$ cat config.mk
export PLATFORM = ihp-sg13g2
export DESIGN_NAME = disp_mux_seg_n
export DESIGN_NICKNAME = d
export VERILOG_FILES = /design/src/rtl/disp_pkg.sv /design/src/rtl/disp_mux_seg_n_bin2bcd.sv /design/src/rtl/disp_mux_seg_n.sv
export SDC_FILE = /design/constraint.sdc
export NUM_CORES = 1
export LEC_CHECK = 0
export BUFFER_PORTS_ARGS = -buffer_cell sg13g2_buf_1
export CORE_AREA = 17 17 184 187
export DETAILED_ROUTE_END_ITERATION = 8
export DIE_AREA = 0 0 201 204
export PLACE_DENSITY = 0.67
export SLEW_MARGIN = 20
export SYNTH_ARGS = -nofsm -noshare
export SYNTH_HDL_FRONTEND = slang
export SYNTH_SLANG_ARGS = --single-unit
$ cat constraint.sdc
create_clock -name clk -period 2.5 [get_ports clk]
set_input_delay 0.375 -clock clk [delete_from_list [all_inputs] [get_ports clk]]
set_output_delay 0.375 -clock clk [all_outputs]
set_load 0.05 [all_outputs]
$ cat src/rtl/disp_pkg.sv
// Shared glyphs, FSM state type and helpers for the multiplexed seven-segment driver.
// HEX_MODE_EN enables the A..F glyphs in seg_encode.
package disp_pkg;

  // Active-low {dp,g,f,e,d,c,b,a}, dp off
  localparam logic [7:0] SEG_0     = 8'hC0;
  localparam logic [7:0] SEG_1     = 8'hF9;
  localparam logic [7:0] SEG_2     = 8'hA4;
  localparam logic [7:0] SEG_3     = 8'hB0;
  localparam logic [7:0] SEG_4     = 8'h99;
  localparam logic [7:0] SEG_5     = 8'h92;
  localparam logic [7:0] SEG_6     = 8'h82;
  localparam logic [7:0] SEG_7     = 8'hF8;
  localparam logic [7:0] SEG_8     = 8'h80;
  localparam logic [7:0] SEG_9     = 8'h90;
  localparam logic [7:0] SEG_A     = 8'h88;
  localparam logic [7:0] SEG_B     = 8'h83;
  localparam logic [7:0] SEG_C     = 8'hC6;
  localparam logic [7:0] SEG_D     = 8'hA1;
  localparam logic [7:0] SEG_E     = 8'h86;
  localparam logic [7:0] SEG_F     = 8'h8E;
  localparam logic [7:0] SEG_BLANK = 8'hFF;
  localparam logic [7:0] SEG_DASH  = 8'hBF;

  typedef enum logic [1:0] {
    IDLE = 2'd0,
    CONV = 2'd1,
    LOAD = 2'd2
  } state_t;

  function automatic logic [7:0] seg_encode(input logic [3:0] nib);
    logic [7:0] g;
    case (nib)
      4'd0:    g = SEG_0;
      4'd1:    g = SEG_1;
      4'd2:    g = SEG_2;
      4'd3:    g = SEG_3;
      4'd4:    g = SEG_4;
      4'd5:    g = SEG_5;
      4'd6:    g = SEG_6;
      4'd7:    g = SEG_7;
      4'd8:    g = SEG_8;
      4'd9:    g = SEG_9;
`ifdef HEX_MODE_EN
      4'd10:   g = SEG_A;
      4'd11:   g = SEG_B;
      4'd12:   g = SEG_C;
      4'd13:   g = SEG_D;
      4'd14:   g = SEG_E;
      4'd15:   g = SEG_F;
`endif
      default: g = SEG_BLANK;
    endcase
    return g;
  endfunction

  function automatic logic [63:0] pow10(input int unsigned n);
    logic [63:0] p;
    p = 64'd1;
    for (int unsigned k = 0; k < n; k++) p = p * 64'd10;
    return p;
  endfunction

endpackage

$ cat src/rtl/disp_mux_seg_n_bin2bcd.sv
// bin2bcd_seq: sequential double-dabble, one shift/add-3 step per clock after i_start.
module bin2bcd_seq
  import disp_pkg::*;
#(
  parameter int unsigned DATA_W = 14,
  parameter int unsigned DIGITS = 4
) (
  input  logic                  clk,
  input  logic                  rst,
  input  logic                  i_start,
  input  logic [DATA_W-1:0]     i_bin,
  output logic                  o_done_c,
  output logic [4*DIGITS-1:0]   o_bcd
);

  localparam int unsigned BCD_W = 4 * DIGITS;
  localparam int unsigned CNT_W = (DATA_W > 1) ? $clog2(DATA_W) : 1;

  logic [DATA_W-1:0] r_bin;
  logic [BCD_W-1:0]  r_bcd;
  logic [BCD_W-1:0]  w_adj;
  logic [CNT_W-1:0]  r_cnt;
  logic              r_busy;

  // Add 3 to every digit >= 5 before the shift; digits above DIGITS are dropped
  always_comb begin
    w_adj = r_bcd;
    for (int i = 0; i < int'(DIGITS); i++) begin
      if (r_bcd[4*i +: 4] >= 4'd5) w_adj[4*i +: 4] = r_bcd[4*i +: 4] + 4'd3;
    end
  end

  always_ff @(posedge clk) begin
    if (rst) begin
      r_bin  <= '0;
      r_bcd  <= '0;
      r_cnt  <= '0;
      r_busy <= 1'b0;
    end else if (i_start) begin
      r_bin  <= i_bin;
      r_bcd  <= '0;
      r_cnt  <= '0;
      r_busy <= 1'b1;
    end else if (r_busy) begin
      r_bcd  <= {w_adj[BCD_W-2:0], r_bin[DATA_W-1]};
      r_bin  <= {r_bin[DATA_W-2:0], 1'b0};
      r_cnt  <= r_cnt + CNT_W'(1);
      if (r_cnt == CNT_W'(DATA_W - 1)) r_busy <= 1'b0;
    end
  end

  assign o_done_c = r_busy && (r_cnt == CNT_W'(DATA_W - 1));
  assign o_bcd    = r_bcd;

endmodule

$ cat src/rtl/disp_mux_seg_n.sv
// disp_mux_seg_n: N-digit multiplexed seven-segment driver with valid/ready input and BCD conversion.
// Define HEX_MODE_EN to add the hex_mode input (direct nibble display, no conversion).
module disp_mux_seg_n
  import disp_pkg::*;
#(
  parameter int unsigned CLK_HZ     = 50_000_000,
  parameter int unsigned SCAN_HZ    = 1_000,
  parameter int unsigned DIGITS     = 4,
  parameter int unsigned DATA_W     = 14,
  parameter bit          ACTIVE_LOW = 1'b1
) (
  input  logic              clk,
  input  logic              rst,
  input  logic [DATA_W-1:0] in_data,
  input  logic              in_valid,
  output logic              in_ready,
  input  logic [DIGITS-1:0] dp_in,
  input  logic              blank_lz,
`ifdef HEX_MODE_EN
  input  logic              hex_mode,
`endif
  output logic              ovf,
  output logic [7:0]        seg,
  output logic [DIGITS-1:0] dig
);

  localparam int unsigned SCAN_DIV = CLK_HZ / (SCAN_HZ * DIGITS);
  localparam int unsigned DIV_W    = (SCAN_DIV > 1) ? $clog2(SCAN_DIV) : 1;
  localparam int unsigned IDX_W    = (DIGITS > 1) ? $clog2(DIGITS) : 1;
  localparam int unsigned BCD_W    = 4 * DIGITS;
  localparam logic [63:0] OVF_LIM  = pow10(DIGITS);
  localparam logic [7:0]        SEG_XOR = ACTIVE_LOW ? 8'h00 : 8'hFF;
  localparam logic [DIGITS-1:0] DIG_XOR = ACTIVE_LOW ? '0 : '1;

  state_t            r_state, w_state_nx;
  logic              r_ready, w_accept, w_done_c;
  logic [DATA_W-1:0] r_bin;
  logic [DIGITS-1:0] r_dp;
  logic [BCD_W-1:0]  w_bcd, w_src;
  logic              w_ovf_nx, w_lead;
  logic [3:0]        w_nib;
  logic [7:0]        w_load_glyph [DIGITS];
  logic [7:0]        r_glyph [DIGITS];
  logic [7:0]        w_cur;
  logic [DIV_W-1:0]  r_div;
  logic [IDX_W-1:0]  r_idx;
  logic              w_tick;
  logic              r_ovf;
  logic [7:0]        r_seg;
  logic [DIGITS-1:0] r_dig;
`ifdef HEX_MODE_EN
  logic                    r_hex;
  logic [DATA_W+BCD_W-1:0] w_bin_ext;
  assign w_bin_ext = {{BCD_W{1'b0}}, r_bin};
`endif

  bin2bcd_seq #(.DATA_W(DATA_W), .DIGITS(DIGITS)) u_bcd (
    .clk      (clk),
    .rst      (rst),
    .i_start  (w_accept),
    .i_bin    (in_data),
    .o_done_c (w_done_c),
    .o_bcd    (w_bcd)
  );

  always_ff @(posedge clk) begin
    if (rst) begin
      r_state <= IDLE;
      r_ready <= 1'b1;
    end else begin
      r_state <= w_state_nx;
      r_ready <= (w_state_nx == IDLE);
    end
  end

  always_comb begin
    w_state_nx = r_state;
    w_accept   = 1'b0;
    case (r_state)
      IDLE: if (in_valid) begin
        w_accept   = 1'b1;
        w_state_nx = CONV;
`ifdef HEX_MODE_EN
        if (hex_mode) w_state_nx = LOAD;
`endif
      end
      CONV:    if (w_done_c) w_state_nx = LOAD;
      LOAD:    w_state_nx = IDLE;
      default: w_state_nx = IDLE;
    endcase
  end

  always_ff @(posedge clk) begin
    if (rst) begin
      r_bin <= '0;
      r_dp  <= '0;
`ifdef HEX_MODE_EN
      r_hex <= 1'b0;
`endif
    end else if (w_accept) begin
      r_bin <= in_data;
      r_dp  <= dp_in;
`ifdef HEX_MODE_EN
      r_hex <= hex_mode;
`endif
    end
  end

  // Digit source and overflow for the pending LOAD
  always_comb begin
    w_src    = w_bcd;
    w_ovf_nx = (64'(r_bin) >= OVF_LIM);
`ifdef HEX_MODE_EN
    if (r_hex) begin
      w_src    = w_bin_ext[BCD_W-1:0];
      w_ovf_nx = |w_bin_ext[DATA_W+BCD_W-1:BCD_W];
    end
`endif
  end

  // Walk from the top digit down; leading zeros stay blank until the first non-zero digit
  always_comb begin
    w_lead = 1'b1;
    w_nib  = 4'd0;
    for (int i = int'(DIGITS) - 1; i >= 0; i--) begin
      w_nib           = w_src[4*i +: 4];
      w_load_glyph[i] = seg_encode(w_nib);
      if (i != 0) begin
        w_lead = w_lead && (w_nib == 4'd0);
        if (blank_lz && w_lead) w_load_glyph[i] = SEG_BLANK;
      end
      if (w_ovf_nx)     w_load_glyph[i] = SEG_DASH;
      else if (r_dp[i]) w_load_glyph[i][7] = 1'b0;
    end
  end

  always_ff @(posedge clk) begin
    if (rst) begin
      for (int i = 0; i < int'(DIGITS); i++) r_glyph[i] <= SEG_BLANK;
      r_ovf <= 1'b0;
    end else if (r_state == LOAD) begin
      for (int i = 0; i < int'(DIGITS); i++) r_glyph[i] <= w_load_glyph[i];
      r_ovf <= w_ovf_nx;
    end
  end

  // Bypass during LOAD so the new glyph reaches seg on the cycle after LOAD
  always_comb begin
    w_cur = (r_state == LOAD) ? w_load_glyph[r_idx] : r_glyph[r_idx];
  end

  assign w_tick = (r_div == DIV_W'(SCAN_DIV - 1));

  always_ff @(posedge clk) begin
    if (rst) begin
      r_div <= '0;
      r_idx <= '0;
      r_seg <= SEG_BLANK ^ SEG_XOR;
      r_dig <= {DIGITS{1'b1}} ^ DIG_XOR;
    end else begin
      r_div <= w_tick ? '0 : r_div + DIV_W'(1);
      if (w_tick) r_idx <= (r_idx == IDX_W'(DIGITS - 1)) ? '0 : r_idx + IDX_W'(1);
      r_seg <= w_cur ^ SEG_XOR;
      r_dig <= ~(DIGITS'(1) << r_idx) ^ DIG_XOR;
    end
  end

  assign in_ready = r_ready;
  assign ovf      = r_ovf;
  assign seg      = r_seg;
  assign dig      = r_dig;

endmodule

* Word-level counts from Yosys, hierarchy flattened
Memories as Yosys holds them, arrays and structs flattened. A register that Yosys moved wholly into a read port is not among the register bits.
Cells that the tools add are included.
W data, S select, Z words.
** Operators by class
- Add/sub/neg operators :: 7
- Magnitude comparators :: 6
- Eq/ne operators :: 5
- Shift operators :: 1
- Multiplexer cells :: 53
- Bitwise operators :: 6
- Reduce and logical (&&, ||, !) cells :: 14
** Operator list (number)
- $mux W8 :: 10
- $mux W4 :: 11
- $mux W14 :: 2
- $mux W7 :: 4
- $mux W1 :: 18
- $bmux W8 S2 :: 1
- $ge A4 B3 Y1 const B :: 4
- $add A14 B1 Y14 const B :: 1
- $eq A14 B14 Y1 const B :: 1
- $ge A14 B14 Y1 const B :: 1
- $add A4 B2 Y4 const B :: 3
- $logic_not A4 Y1 :: 3
- $mux W2 :: 5
- $logic_and A1 B1 Y1 :: 6
- $add A4 B1 Y4 const B :: 1
- $eq A2 B2 Y1 const B :: 2
- $eq A4 B4 Y1 const B :: 1
- $logic_not A2 Y1 :: 2
- $not A4 Y4 :: 1
- $or A1 B1 Y1 :: 4
- $pmux W2 S2 :: 1
- $reduce_or A2 Y1 :: 2
- $shl A1 B2 Y4 const A :: 1
- $add A3 B2 Y3 const B :: 1
- other kinds (6) :: 6
** Word-level totals
- Register bits after elaboration :: 85
- Memory bits (writable) :: 32
- Memory bits (read-only) :: 448
- Input port bits :: 22
- Output and inout port bits :: 14
- Word-level logic and storage cells :: 110
- Memories :: 5
** Memory list
- (name not given) :: depth 16, bits a word 7, rd ports 1, clocked after memory_dff 1, write ports 0, RTL line disp_pkg.sv:33 : case (nib)
- (name not given) :: depth 16, bits a word 7, rd ports 1, clocked after memory_dff 1, write ports 0, RTL line disp_pkg.sv:33
- (name not given) :: depth 16, bits a word 7, rd ports 1, clocked after memory_dff 1, write ports 0, RTL line disp_pkg.sv:33
- (name not given) :: depth 16, bits a word 7, rd ports 1, clocked after memory_dff 1, write ports 0, RTL line disp_pkg.sv:33
- r_glyph :: depth 4, bits a word 8, rd ports 1, clocked after memory_dff 1, write ports 4, RTL line disp_mux_seg_n.sv:43 : logic [7:0] r_glyph [DIGITS];

* Longest topological paths before layout
Gate-level depths: netlist of the first run.
- Word-level depth :: 11
- Depth in mapped cells :: 10
- Mapped depth without buffers :: 8

* Modules after synthesis
From an unflattened synthesis of the first run, not the netlist that was laid out.
** Second synthesis, totals
- Cells, all modules :: 697
- Area, all modules :: 11340.4 µm²
** Modules (own cells, without submodules)
- disp_mux_seg_n :: times used 1, cells each 489, area an instance 7813.4 µm², sequential area each 3919.1 µm²
- bin2bcd_seq :: times used 1, cells each 208, area an instance 3527.0 µm², sequential area each 1714.6 µm²

* Worst setup path after synthesis of the first run
OpenSTA, ideal clock, no wires.
- Path kind :: input port to flip-flop
- Start :: input port in_valid
- End :: register with a tool-made name
- Setup time :: 0.126 ns
- Arrival time :: 1.200 ns
- Required time :: 2.374 ns
- Path slack :: 1.173 ns
- Cell stages on the path :: 10
- Path buffers :: 4
- Cell sequence :: buf_2 -> a21o_2 -> buf_8 -> a21o_2 -> buf_8 -> inv_4 -> or2_1 -> buf_4 -> a22oi_1 -> o21ai_1
** RTL lines
- start: declaration :: RTL line disp_mux_seg_n.sv:15 : input logic in_valid,

* Final worst setup path of the first run
- Start :: register r_bin[7]
- End :: register r_seg[1], in the netlist seg[1]
** Between the ends
- Word-level cells in the longest chain between the ends :: 6
- Elaborated cells between the ends (all ways) :: 9
- Those cells by class :: order compare: 1; mux: 8
** RTL lines
- start: declaration :: RTL line disp_mux_seg_n.sv:37 : logic [DATA_W-1:0] r_bin;
- start signal: assignment :: RTL line disp_mux_seg_n.sv:101 : r_bin <= in_data;
- $ge A14 B14 Y1 (*) :: RTL line disp_mux_seg_n.sv:112 : w_ovf_nx = (64'(r_bin) >= OVF_LIM);
- $mux W7 :: RTL line disp_mux_seg_n.sv:132 : if (w_ovf_nx) w_load_glyph[i] = SEG_DASH;
- $bmux W8 S2 (*) :: RTL line disp_mux_seg_n.sv:149 : w_cur = (r_state == LOAD) ? w_load_glyph[r_idx] : r_glyph[r_idx];
- $mux W8 (implied by the code) (*) (2 in series) :: RTL line disp_mux_seg_n.sv:149
- $mux W8 (*) :: RTL line disp_mux_seg_n.sv:149
- end signal: assignment :: RTL line disp_mux_seg_n.sv:158 : r_seg <= SEG_BLANK ^ SEG_XOR;
- end signal: assignment :: RTL line disp_mux_seg_n.sv:163 : r_seg <= w_cur ^ SEG_XOR;
- end: declaration :: RTL line disp_mux_seg_n.sv:49 : logic [7:0] r_seg;
Mark *: on every way between the ends. The rest lies on a longest branch, timed or not. The select of a mux whose other input is x is not followed.
A chain may end at the register's enable or synchronous reset.

==> summary by stage, run 1 <==
Outcome
The run finished, with violations left. The final reports fail on max-fanout violations.

Synthesis
Yosys attributes the largest share of cell area to dfrbpq_1 53%, nand2_1 4.8%, a22oi_1 3.8%, nor2_1 3.6%, o21ai_1 3.5%. The primary flip-flop cell chosen by synthesis mapping is dfrbpq_1. The post-synthesis xor/xnor area fraction is 0.0239. The mean instance size in the synthesized netlist is 16.6 um2.

The top-area cell type share of the netlist area is 0.525. The multiplexer area fraction after synthesis is 0.0432. The number of distinct library cells after synthesis is 39. The largest family of logic cells by synthesized area is simple AND/OR/NAND/NOR gates. The sequential-to-total area share from yosys stat is 0.525. By count the netlist is led by 143 x dfrbpq_1, 89 x nand2_1, 78 x inv_1. The fraction of the mapped netlist area in compound gates is 0.137.

The most repeated cell in the gate-level netlist after synthesis is dfrbpq_1. The synthesized instance count is 802. The share of synthesized cell area in and, or, nand and nor gates is 0.184.

The synthesis warning total is 1. The post-synthesis sequential element count is 143. The netlist area before placement is 13300 um2. Of all cell types, the one taking the most synthesized area is dfrbpq_1.

STA
The actual transition at the worst max-transition pin is 0.431 ns. The number of max-fanout violations in the final report was 1. The clock arrives with 0.0225 ns of skew. The maximum clock frequency is 642 MHz. Setup violations remaining at the end of the flow were counted as 0. The worst pin sits at a relative slew slack of 0.828.

The final hold slack is 0.173 ns. The final-report hold violation count is 0. The time the final worst path needs with I/O delays and setup is 1.56 ns.

Setup repair after global routing left no endpoint under its margin. The number of max-slew violations in the final report was 0. The setup TNS after final layout is 0 ns. The ratio of final minimum period to clock period is 0.624.

Global routing
The first global-routing pass estimated 35800 um of wire. The initial antenna violation count is 0. The total overflow left after global routing is 0.

The pin count of the biggest net entering global routing is 17. For this run, the total global-route usage over all layers was measured as 0.0744. The number of global-route vias before repair came to 5801.

Floorplanning
The initial cell density of the core is 0.482. The number of rows created at floorplan is 44. From bottom edge to top edge, the die measures 204 um. 36 I/O pins were placed. The number of tapcells is 0. The core region is 27700 um2. The die is 201 um wide. The floorplan step defined a die boundary enclosing 41000 um2.

Min path
The worst hold path was traced through 3 stages. The start point of the worst min-delay path is dp_in[1]. For hold timing, the worst endpoint is r_dp[1]. The worst min-delay path category is in -> reg.

Worst setup path
The critical path data arrival time is 1.79 ns. The critical path launch point type is a register. The critical path startpoint is r_bin[7]. The critical path in this run is classified as reg -> reg. The critical path's slowest cell is a22oi_1.

For the worst setup path, the data required time is 2.73 ns. Setup slack on the worst reg-to-reg path comes out at 0.94 ns. The end of the worst register-to-register path is seg[1].

In this run the worst path has a maximum fanout of 8. The number of cells on the worst reg-to-reg path is 6. The origin of the critical flop-to-flop path is r_bin[7].

The largest single stage delay on the critical path is 0.26 ns. The worst setup path is captured at a register. Counting stages on the worst path, the most repeated cell is and2_1. Walking the worst path, the cells encountered are or4_1 -> a22oi_1 -> and2_1 -> and2_1 -> and2_2 -> a221oi_1.

Final layout
The proportion of layout cells with a drive suffix above 1 is 0.0613. After the flow finishes, the layout carries non-filler instances totaling 1028. The number of antenna diodes in the final layout is 0.

After routing the design area is 15900 um2. The number of nets in the layout is 1037. The growth of design area from synthesis to finish is 19.0%.

Routing
The routed length on Metal4 is 773 um. The total number of vias is 5790. For this run, design rule violations remaining after detail routing come to 0.

The detailed router put a total of 11800 um of wire on Metal2. After detailed routing, the average wire length per cell comes to 21.3 um. The first detailed-routing pass took 4 iterations.

For this block, the initial DRC count from the detailed router was 345. Wire segments on Metal3 add up to 9300 um in the final route. The remaining number of nets flagged by the antenna check after routing is 0. After detailed routing, the number of vias per cell comes to 5.63. Wires add up to 21900 um.

CTS
Clock-pin slew was measured on the worst setup and hold paths at 0.03 ns. Clock tree synthesis selected as its root buffer the cell buf_8. The number of setup buffers added after CTS is 0.

The number of gates given a new drive strength after cts is 0. The total CTS buffers is 49. The number of buffers between clock root and the deepest sink is 3. The clock reaches the later pin of the worst-skew pair after 0.38 ns. The clock tree from TritonCTS is done. Buffers inserted to repair hold after CTS numbered 0. The clock tree synthesis step divided the H-tree into 5 levels.

The tree built by TritonCTS fans out to 143 sinks.

Power and ir drop
Dividing total power by cell area gives a power density of 382 nW/um2. After layout, the design draws a total of 0.00607 W. The leakage power figure is 822 nW.

The peak supply drop is 11100 uV.

Place
The half-perimeter wire length of the detailed placement result is 16600 um. The port buffer count is 35. After detailed placement, the design holds a cell count of 964.

The final weighted congestion of routability-driven global placement is 0.455. Once placement finished, the instance area stood at 14300 um2.

Job
Across the run, the number of max-cap violations was 0.
## how the worst max path moves through the flow
stage	endpoint	slack (ns)	depth (start not counted)
global placement	register	0.77	7
finish	seg[1]	0.94	6
detailed placement	register	0.71	7
floorplan	register	1.17	10
global route	seg[3]	0.85	6
CTS	seg[1]	0.96	6
## per-stage QoR
step | worst slack, ns | util
2_1_floorplan | 1.17 | -
3_3_place_gp | 0.767 | 0.516
3_5_place_dp | 0.709 | 0.516
4_1_cts | 0.958 | 0.573
5_1_grt | 0.846 | 0.573
6_report | 0.941 | 0.573
## cell usage in the layout, fill, tap and decap left out, types with 8 or more instances in the layout
master,n
xnor2_1,9
a221oi_1,18
a22oi_1,47
nand3_1,12
tiehi,143
nand4_1,10
o21ai_1,52
nor3_1,19
nor2b_1,19
dfrbpq_1,143
mux2_1,15
buf_16,16
nor2_1,66
nand2_1,89
a21oi_1,47
xor2_1,13
nand2b_1,17
and2_1,20
inv_1,93
buf_1,85
mux4_1,8
or2_1,14
buf_8,33
## metal layers
metal,GRT usage,share of wire
Metal3,0.115,0.42
Metal5,0,0.0021
Metal4,0,0.035
Metal2,0.189,0.54
## area by class of cell
type                    count  area [um2]
clock buffers              49        1500
clock inverters            15        81.6
fillers                  1518       11800
inverters                  81         450
multi-input cells         512        5190
flip-flops and latches    143        7010
tie cells                 143        1040
repair buffers             85         617
## power breakdown
part | switching [W] | internal (W)
sequential | 0.0000325 | 0.00308
combinational | 0.000156 | 0.0000849
clock | 0.000804 | 0.00191
total | 0.000992 | 0.00508
## critical path: cells and delay by family (launching register included)
family           cells  cell delay, ns
AND/OR/NAND/NOR      4            0.88
flip-flops           1            0.19
AO/OA/AOI/OAI        2            0.35
## cells by family (layout without fill, tap and decap cells)
kind of cell	after synthesis	count (layout)
flops	143	143
compound gates	176	176
buf+inv	146	230
simple gates	291	291
mux	23	23
other cells	1	143
xor+xnor	22	22
Note: power is estimated with default switching activity, not from simulation.
==> run 2: changes to the inputs <==
==> constraint.sdc (replaced) <==
create_clock -name clk -period 1.6 [get_ports clk]
set_input_delay 0.24 -clock clk [delete_from_list [all_inputs] [get_ports clk]]
set_output_delay 0.24 -clock clk [all_outputs]
set_load 0.05 [all_outputs]
==> summary by stage, run 2 (synthesis gave the netlist of run 1 again) <==
Outcome
The run finished, with violations left. The final reports fail on max-fanout violations.

Place
The total cell area at the placement stage was 14400 um2 (+0.58%). The port buffer count came to 35 (unchanged). The final weighted congestion of routability-driven global placement is 0.456 (+0.18%).

The half-perimeter wire length of the detailed placement result is 16900 um (+1.6%). The total placed cells including tap cells is 973 (+0.93%). The minimum setup slack after placement is 0.143 ns (-0.566 ns).

Worst setup path
STA classifies the critical path endpoint as a register. The critical path data arrival time is 1.67 ns (-0.12 ns). The worst endpoint required time came to 1.83 ns (-0.90 ns). The peak fanout along the critical path is 8 (unchanged). The worst setup path is of the reg -> reg kind.

STA classifies the critical path startpoint as a register.

Final layout
The growth of design area from synthesis to finish is 19.7%. The final instance area came to 16000 um2 (+0.53%). The number of nets in the layout was 1046 (+0.87%). The number of antenna cells inserted is 0 (unchanged). The proportion of layout cells with a drive suffix above 1 is 0.0627 (+0.00140). The filler-free cell count of the finished design is 1037 (+0.88%). The library cells used most frequently in the layout, excluding fill and tap cells, are 143 x dfrbpq_1, 143 x tiehi, 93 x inv_1.

CTS
The tree is rooted in a buf_8. The clock insertion delay at the later pin of the skew report is 0.37 ns (about the same). The total CTS buffers is 49 (unchanged).

The clock tree from TritonCTS is done. The number of buffers between clock root and the deepest sink is 3 (unchanged). The count of hold-fix buffers inserted at cts came to 0 (unchanged). The number of setup buffers added after CTS came to 0 (unchanged). The number of gates given a new drive strength after cts is 0 (unchanged).

The CTS H-tree depth is 5 (unchanged). The number of clock sinks is 143 (unchanged). The clock slew at the register clock pins of the worst setup and hold paths is 0.02 ns (about the same).

Floorplanning
The top-level port count came to 36 (unchanged). The number of tapcells is 0 (unchanged). The number of rows created at floorplan is 44 (unchanged). The initial cell density of the core is 0.482 (unchanged). The die area is 41000 um2 (unchanged). The core box area was 27700 um2 (unchanged). The die width was 201 um (unchanged). The vertical extent of the die came to 204 um (unchanged).

Global routing
The pin count of the biggest net entering global routing is 17 (unchanged). The final global-route overflow total is 0 (unchanged). The global-route wire length before repair is 36400 um (+1.7%). The initial antenna violation count came to 0 (unchanged). The total track usage is 0.0750 (+0.000547).

The number of global-route vias before repair was 6017 (+3.7%).

Routing
The routed via count divided by cell count came to 5.63 (about the same). The number of design rule violations left after detail routing is 0 (unchanged). The first-pass detailed-route iteration total is 4 (unchanged).

The total number of vias is 5843 (+0.92%). The initial DRC count was 267 (-23%). The final wirelength came to 22200 um (+1.4%). The remaining number of nets flagged by the antenna check after routing was 0 (unchanged). The final routed wire length divided by cell count is 21.4 um (+0.53%).

STA
The ratio of final minimum period to clock period was 0.901 (+0.277). The number of setup violations in the final report is 0 (unchanged). The final worst slack is 0.159 ns (-0.782 ns). The actual transition at the worst max-transition pin is 0.413 ns (-0.0182 ns). The relative slew slack is 0.835 (+0.00724). The final hold slack was 0.0546 ns (-0.119 ns). The setup TNS after final layout came to 0 ns (unchanged). The number of max-fanout violations in the final report came to 1 (unchanged). The time the final worst path needs with I/O delays and setup was 1.44 ns (-0.118 ns). The largest clock skew in the final design was 0.00587 ns (-0.0167 ns).

The final-report hold violation count is 0 (unchanged). Setup repair after global routing left no endpoint under its margin. The number of max-slew violations in the final report came to 0 (unchanged).

The maximum clock frequency is 694 MHz (+8.2%).

Power and ir drop
The internal power came to 0.00794 W (+56%). The portion of total power attributed to sequential cells is 0.511 (-0.002). The total power density per cell area is 596 nW/um2 (+56%).

The leakage power figure is 814 nW (-0.95%). The switching power is 0.00158 W (+59%). The peak supply drop is 9760 uV (-12%). The portion of total power attributed to combinational logic is 0.041 (about the same). The share of total power in the clock network was 0.448 (about the same). The proportion of total power due to net switching is 0.166 (+0.00212).

Min path
The tightest min-delay check is of the in -> reg type.

Job
The total of max-cap violations is 0 (unchanged).
[run 2: cell types whose count changed in the layout (fill, tap and decap cells not counted), sizes merged]
cell / before / now
buf: 134 / 143
[run 2: per-stage QoR]
| stage | util | power (W) |
|---|---|---|
| 2_1_floorplan | - | 0.00519 |
| 3_3_place_gp | 0.519 | 0.00527 |
| 3_5_place_dp | 0.519 | 0.00528 |
| 4_1_cts | 0.576 | 0.00956 |
| 5_1_grt | 0.576 | 0.00980 |
| 6_report | 0.576 | 0.00951 |
[run 2: routing by layer]
layer	share of wire	up-vias	wire (um)	GRT usage
Metal2	0.54	2610	12000	0.190
Metal5	0.0017	-	37	0
Metal3	0.43	96	9560	0.117
Metal4	0.027	2	606	0
Metal1	-	3135	-	-
[run 2: layout make-up]
class                      instances  area [um2]
clock buffer                      49        1500
clock inverter                    15        81.6
fill                            1512       11700
inverter                          81         450
multi-input combinational        512        5190
sequential                       143        7010
tie                              143        1040
timing repair buffer              94         700
[run 2: power groups by stage]
stage / clock network [W] / registers [W] / logic, W
6_report: 0.00426 / 0.00486 / 0.000389
5_1_grt: 0.00449 / 0.00487 / 0.000442
4_1_cts: 0.00431 / 0.00486 / 0.000385
3_5_place_dp: 0 / 0.00490 / 0.000381
3_3_place_gp: 0 / 0.00489 / 0.000376
2_1_floorplan: 0 / 0.00488 / 0.000317
[run 2: path summary, 6_finish.rpt]
kind	slack, ns	cells past startpoint	endpoint	startpoint
min reg2reg	0.29	2	r_glyph[3][4]	register
max	0.16	8	seg[6]	u_bcd.o_bcd[9]
min	0.05	3	r_dp[0]	dp_in[0]
max reg2reg	0.16	8	seg[6]	u_bcd.o_bcd[9]
[run 2: worst max-delay path, cell delays in order, from the launching register on]
cell,delay [ns]
dfrbpq_1,0.22
nor4_1,0.21
and4_1,0.25
buf_1,0.19
buf_1,0.14
nor3_1,0.05
nor3_1,0.11
nor2_1,0.06
a22oi_1,0.09
==> run 3: changes to the inputs <==
--- a/config.mk
+++ b/config.mk
@@ -7,8 +7,10 @@
 export LEC_CHECK = 0
 export BUFFER_PORTS_ARGS = -buffer_cell sg13g2_buf_1
 export CORE_AREA = 17 17 184 187
+export CTS_CLUSTER_DIAMETER = 100
 export DETAILED_ROUTE_END_ITERATION = 8
 export DIE_AREA = 0 0 201 204
+export MAX_ROUTING_LAYER = Metal4
 export PLACE_DENSITY = 0.67
 export SLEW_MARGIN = 20
 export SYNTH_ARGS = -nofsm -noshare
==> constraint.sdc (replaced) <==
create_clock -name clk -period 1.6 [get_ports clk]
set_input_delay 0 -clock clk [delete_from_list [all_inputs] [get_ports clk]]
set_output_delay 0 -clock clk [all_outputs]
set_load 0.05 [all_outputs]
==> summary by stage, run 3 (synthesis gave the netlist of run 1 again) <==
Worst setup path
The worst register-to-register path ends at seg[2]. The setup path with the least slack is of type reg -> reg. The peak fanout along the critical path is 8 (unchanged). The worst endpoint required time is 1.83 ns (about the same). The critical path launch point type is a register. The minimum setup slack among reg-to-reg paths is 0.23 ns (+0.07 ns).

The worst stage delay on the critical path came to 0.23 ns (-0.02 ns). The critical path goes through nor4_1 -> and4_1 -> buf_2 -> buf_2 -> a21oi_1 -> o21ai_1 -> nor2_1 -> a22oi_1. The most used cell along the critical path is buf_2. The critical path data arrival time is 1.60 ns (-0.07 ns).

The endpoint type of the worst setup path is a register. The number of cells on the worst reg-to-reg path came to 8 (unchanged). The worst register-to-register path begins at u_bcd.o_bcd[9]. The critical path's slowest cell is dfrbpq_1.

STA
The time the final worst path needs with I/O delays and setup is 1.37 ns (-0.0738 ns). Setup repair after global routing left no endpoint under its margin. The number of max-slew violations in the final report came to 0 (unchanged). The largest clock skew in the final design is 0.0138 ns (+0.00797 ns).

The relative slew slack was 0.837 (+0.00169). The number of setup violations in the final report was 0 (unchanged). The maximum clock frequency was 731 MHz (+5.4%).

The actual transition at the worst max-transition pin is 0.409 ns (-0.00424 ns). The ratio of final minimum period to clock period came to 0.855 (-0.0461). The final worst slack is 0.233 ns (+0.0738 ns). The final hold slack came to 0.0922 ns (+0.0376 ns). The setup TNS after final layout is 0 ns (unchanged). The number of max-fanout violations in the final report came to 1 (unchanged). The final-report hold violation count is 0 (unchanged).

Power and ir drop
The share of total power in the clock network was 0.447 (about the same). The peak supply drop came to 7380 uV (-24%). The portion of total power attributed to combinational logic is 0.044 (+0.003). The leakage power figure is 802 nW (-1.5%). The proportion of total power due to net switching was 0.165 (-0.000483). The portion of total power attributed to sequential cells is 0.509 (-0.002). The internal power came to 0.00797 W (+0.39%). The switching power came to 0.00158 W (about the same). The total power density per cell area was 584 nW/um2 (-1.9%).

CTS
The CTS H-tree depth is 5 (unchanged). TritonCTS built the clock tree. The total CTS buffers was 49 (unchanged). The clock slew at the register clock pins of the worst setup and hold paths is 0.03 ns (about the same). The number of buffers between clock root and the deepest sink came to 3 (unchanged). The clock insertion delay at the later pin of the skew report came to 0.37 ns (about the same). The number of clock sinks is 143 (unchanged). CTS placed an instance of buf_8 at the clock tree root.

Outcome
The flow ran to the end, but the final reports show violations. The checks that failed: max-fanout violations.

Place
The final weighted congestion of routability-driven global placement is 0.559 (+23%). The half-perimeter wire length of the detailed placement result is 16900 um (+0.14%). The port buffer count was 35 (unchanged).

The minimum setup slack after placement is 0.232 ns (+0.0893 ns). The total placed cells including tap cells was 976 (+0.31%).

Routing
The initial DRC count was 315 (+18%). The final routed wire length divided by cell count came to 21.2 um (-1.0%). The final wirelength is 22500 um (+1.2%). The remaining number of nets flagged by the antenna check after routing is 0 (unchanged). The routed via count divided by cell count was 5.55 (-1.4%).

The total number of vias was 5886 (+0.74%). The first-pass detailed-route iteration total came to 5 (+1). The number of design rule violations left after detail routing is 0 (unchanged).

Final layout
The number of antenna cells inserted is 0 (unchanged). The layout filler cell count was 1495 (-1.1%). The number of nets in the layout is 1069 (+2.2%). The area growth from synthesis to layout is 22.5%. In the layout the commonest cells are 143 x dfrbpq_1, 143 x tiehi, 93 x inv_1. The proportion of layout cells with a drive suffix above 1 came to 0.0660 (+0.00336).

The final cell utilization of the core is 0.590 (+0.0134). The filler-free cell count of the finished design is 1060 (+2.2%).

Floorplanning
The number of tapcells is 0 (unchanged). The top-level port count came to 36 (unchanged). The core box area was 27700 um2 (unchanged). The die width came to 201 um (unchanged). The initial cell density of the core is 0.482 (unchanged). The die area is 41000 um2 (unchanged). The vertical extent of the die is 204 um (unchanged). The number of rows created at floorplan is 44 (unchanged).

Job
The total of max-cap violations is 0 (unchanged).

Global routing
The pin count of the biggest net entering global routing is 17 (unchanged). The final global-route overflow total is 0 (unchanged). The initial antenna violation count is 0 (unchanged). The global-route wire length before repair is 36900 um (+1.3%). The total track usage was 0.105 (+0.0300). The number of global-route vias before repair is 6087 (+1.2%).

Min path
The cell count of the worst hold path came to 4 (+1). The startpoint identified for the worst hold timing path is blank_lz. For hold timing, the worst endpoint is r_glyph[3][2].

The worst min-delay path category is in -> reg.
## run 3: changes by cell type in the layout (fill, tap and decap cells not counted)
cell / delta
buf_8: +1
dlygate4sd3_1: +20
buf_2: +4
buf_1: -2
## run 3: what timing repair did
| item | 4_1_cts | 5_1_grt |
|---|---|---|
| hold buffers | 20 | 0 |
| setup buffers | 0 | 0 |
| gates resized for setup | 0 | 0 |
| hold endpoints to repair | 31 | 0 |
## run 3: power by group through the flow
stage / Combinational [W] / Clock (W) / Sequential [W]
after detailed placement: 0.000388 / 0 / 0.00489
after CTS: 0.000420 / 0.00432 / 0.00486
after global routing: 0.000478 / 0.00451 / 0.00487
after floorplan: 0.000317 / 0 / 0.00488
after global placement: 0.000386 / 0 / 0.00489
final: 0.000424 / 0.00426 / 0.00486
## run 3: area by class of cell
cell class	count	area, um2	area share
flip-flops and latches	143	7010	0.429
inverters	81	450	0.0275
tie cells	143	1040	0.0635
repair buffers	117	1070	0.0656
multi-input cells	512	5190	0.317
clock inverters	15	81.6	0.00500
clock buffers	49	1500	0.0921
## run 3: through the flow
step | power, W | instance area, um2
3_3_place_gp | 0.00528 | 14400
5_1_grt | 0.00986 | 16300
4_1_cts | 0.00960 | 16300
6_report | 0.00954 | 16300
3_5_place_dp | 0.00528 | 14400
2_1_floorplan | 0.00519 | 14400
## run 3: worst max-delay path by stage
| stage | startpoint | endpoint | slack, ns | cells after the start |
|---|---|---|---|---|
| after global placement | u_bcd.o_bcd[9] | seg[2] | 0.21 | 8 |
| after global routing | u_bcd.o_bcd[9] | seg[5] | 0.13 | 8 |
| final | u_bcd.o_bcd[9] | seg[2] | 0.23 | 8 |
| after detailed placement | u_bcd.o_bcd[9] | seg[5] | 0.23 | 8 |
| after floorplan | r_state[0] | register | 0.42 | 10 |
| after CTS | u_bcd.o_bcd[9] | seg[5] | 0.22 | 8 |
## run 3: per-layer routing
| layer | vias to the layer above | routed length, um | track usage |
|---|---|---|---|
| Metal1 | 3168 | - | - |
| Metal2 | 2588 | 12200 | 0.191 |
| Metal3 | 130 | 9580 | 0.119 |
| Metal4 | 0 | 748 | 0.00106 |
| Metal5 | - | 0 | - |
## run 3: critical path: cells and delay by family (launching register included)
kind | cells | cell delay [ns]
flip-flops | 1 | 0.23
buffers and inverters | 2 | 0.24
AND/OR/NAND/NOR | 3 | 0.47
AO/OA/AOI/OAI | 3 | 0.29
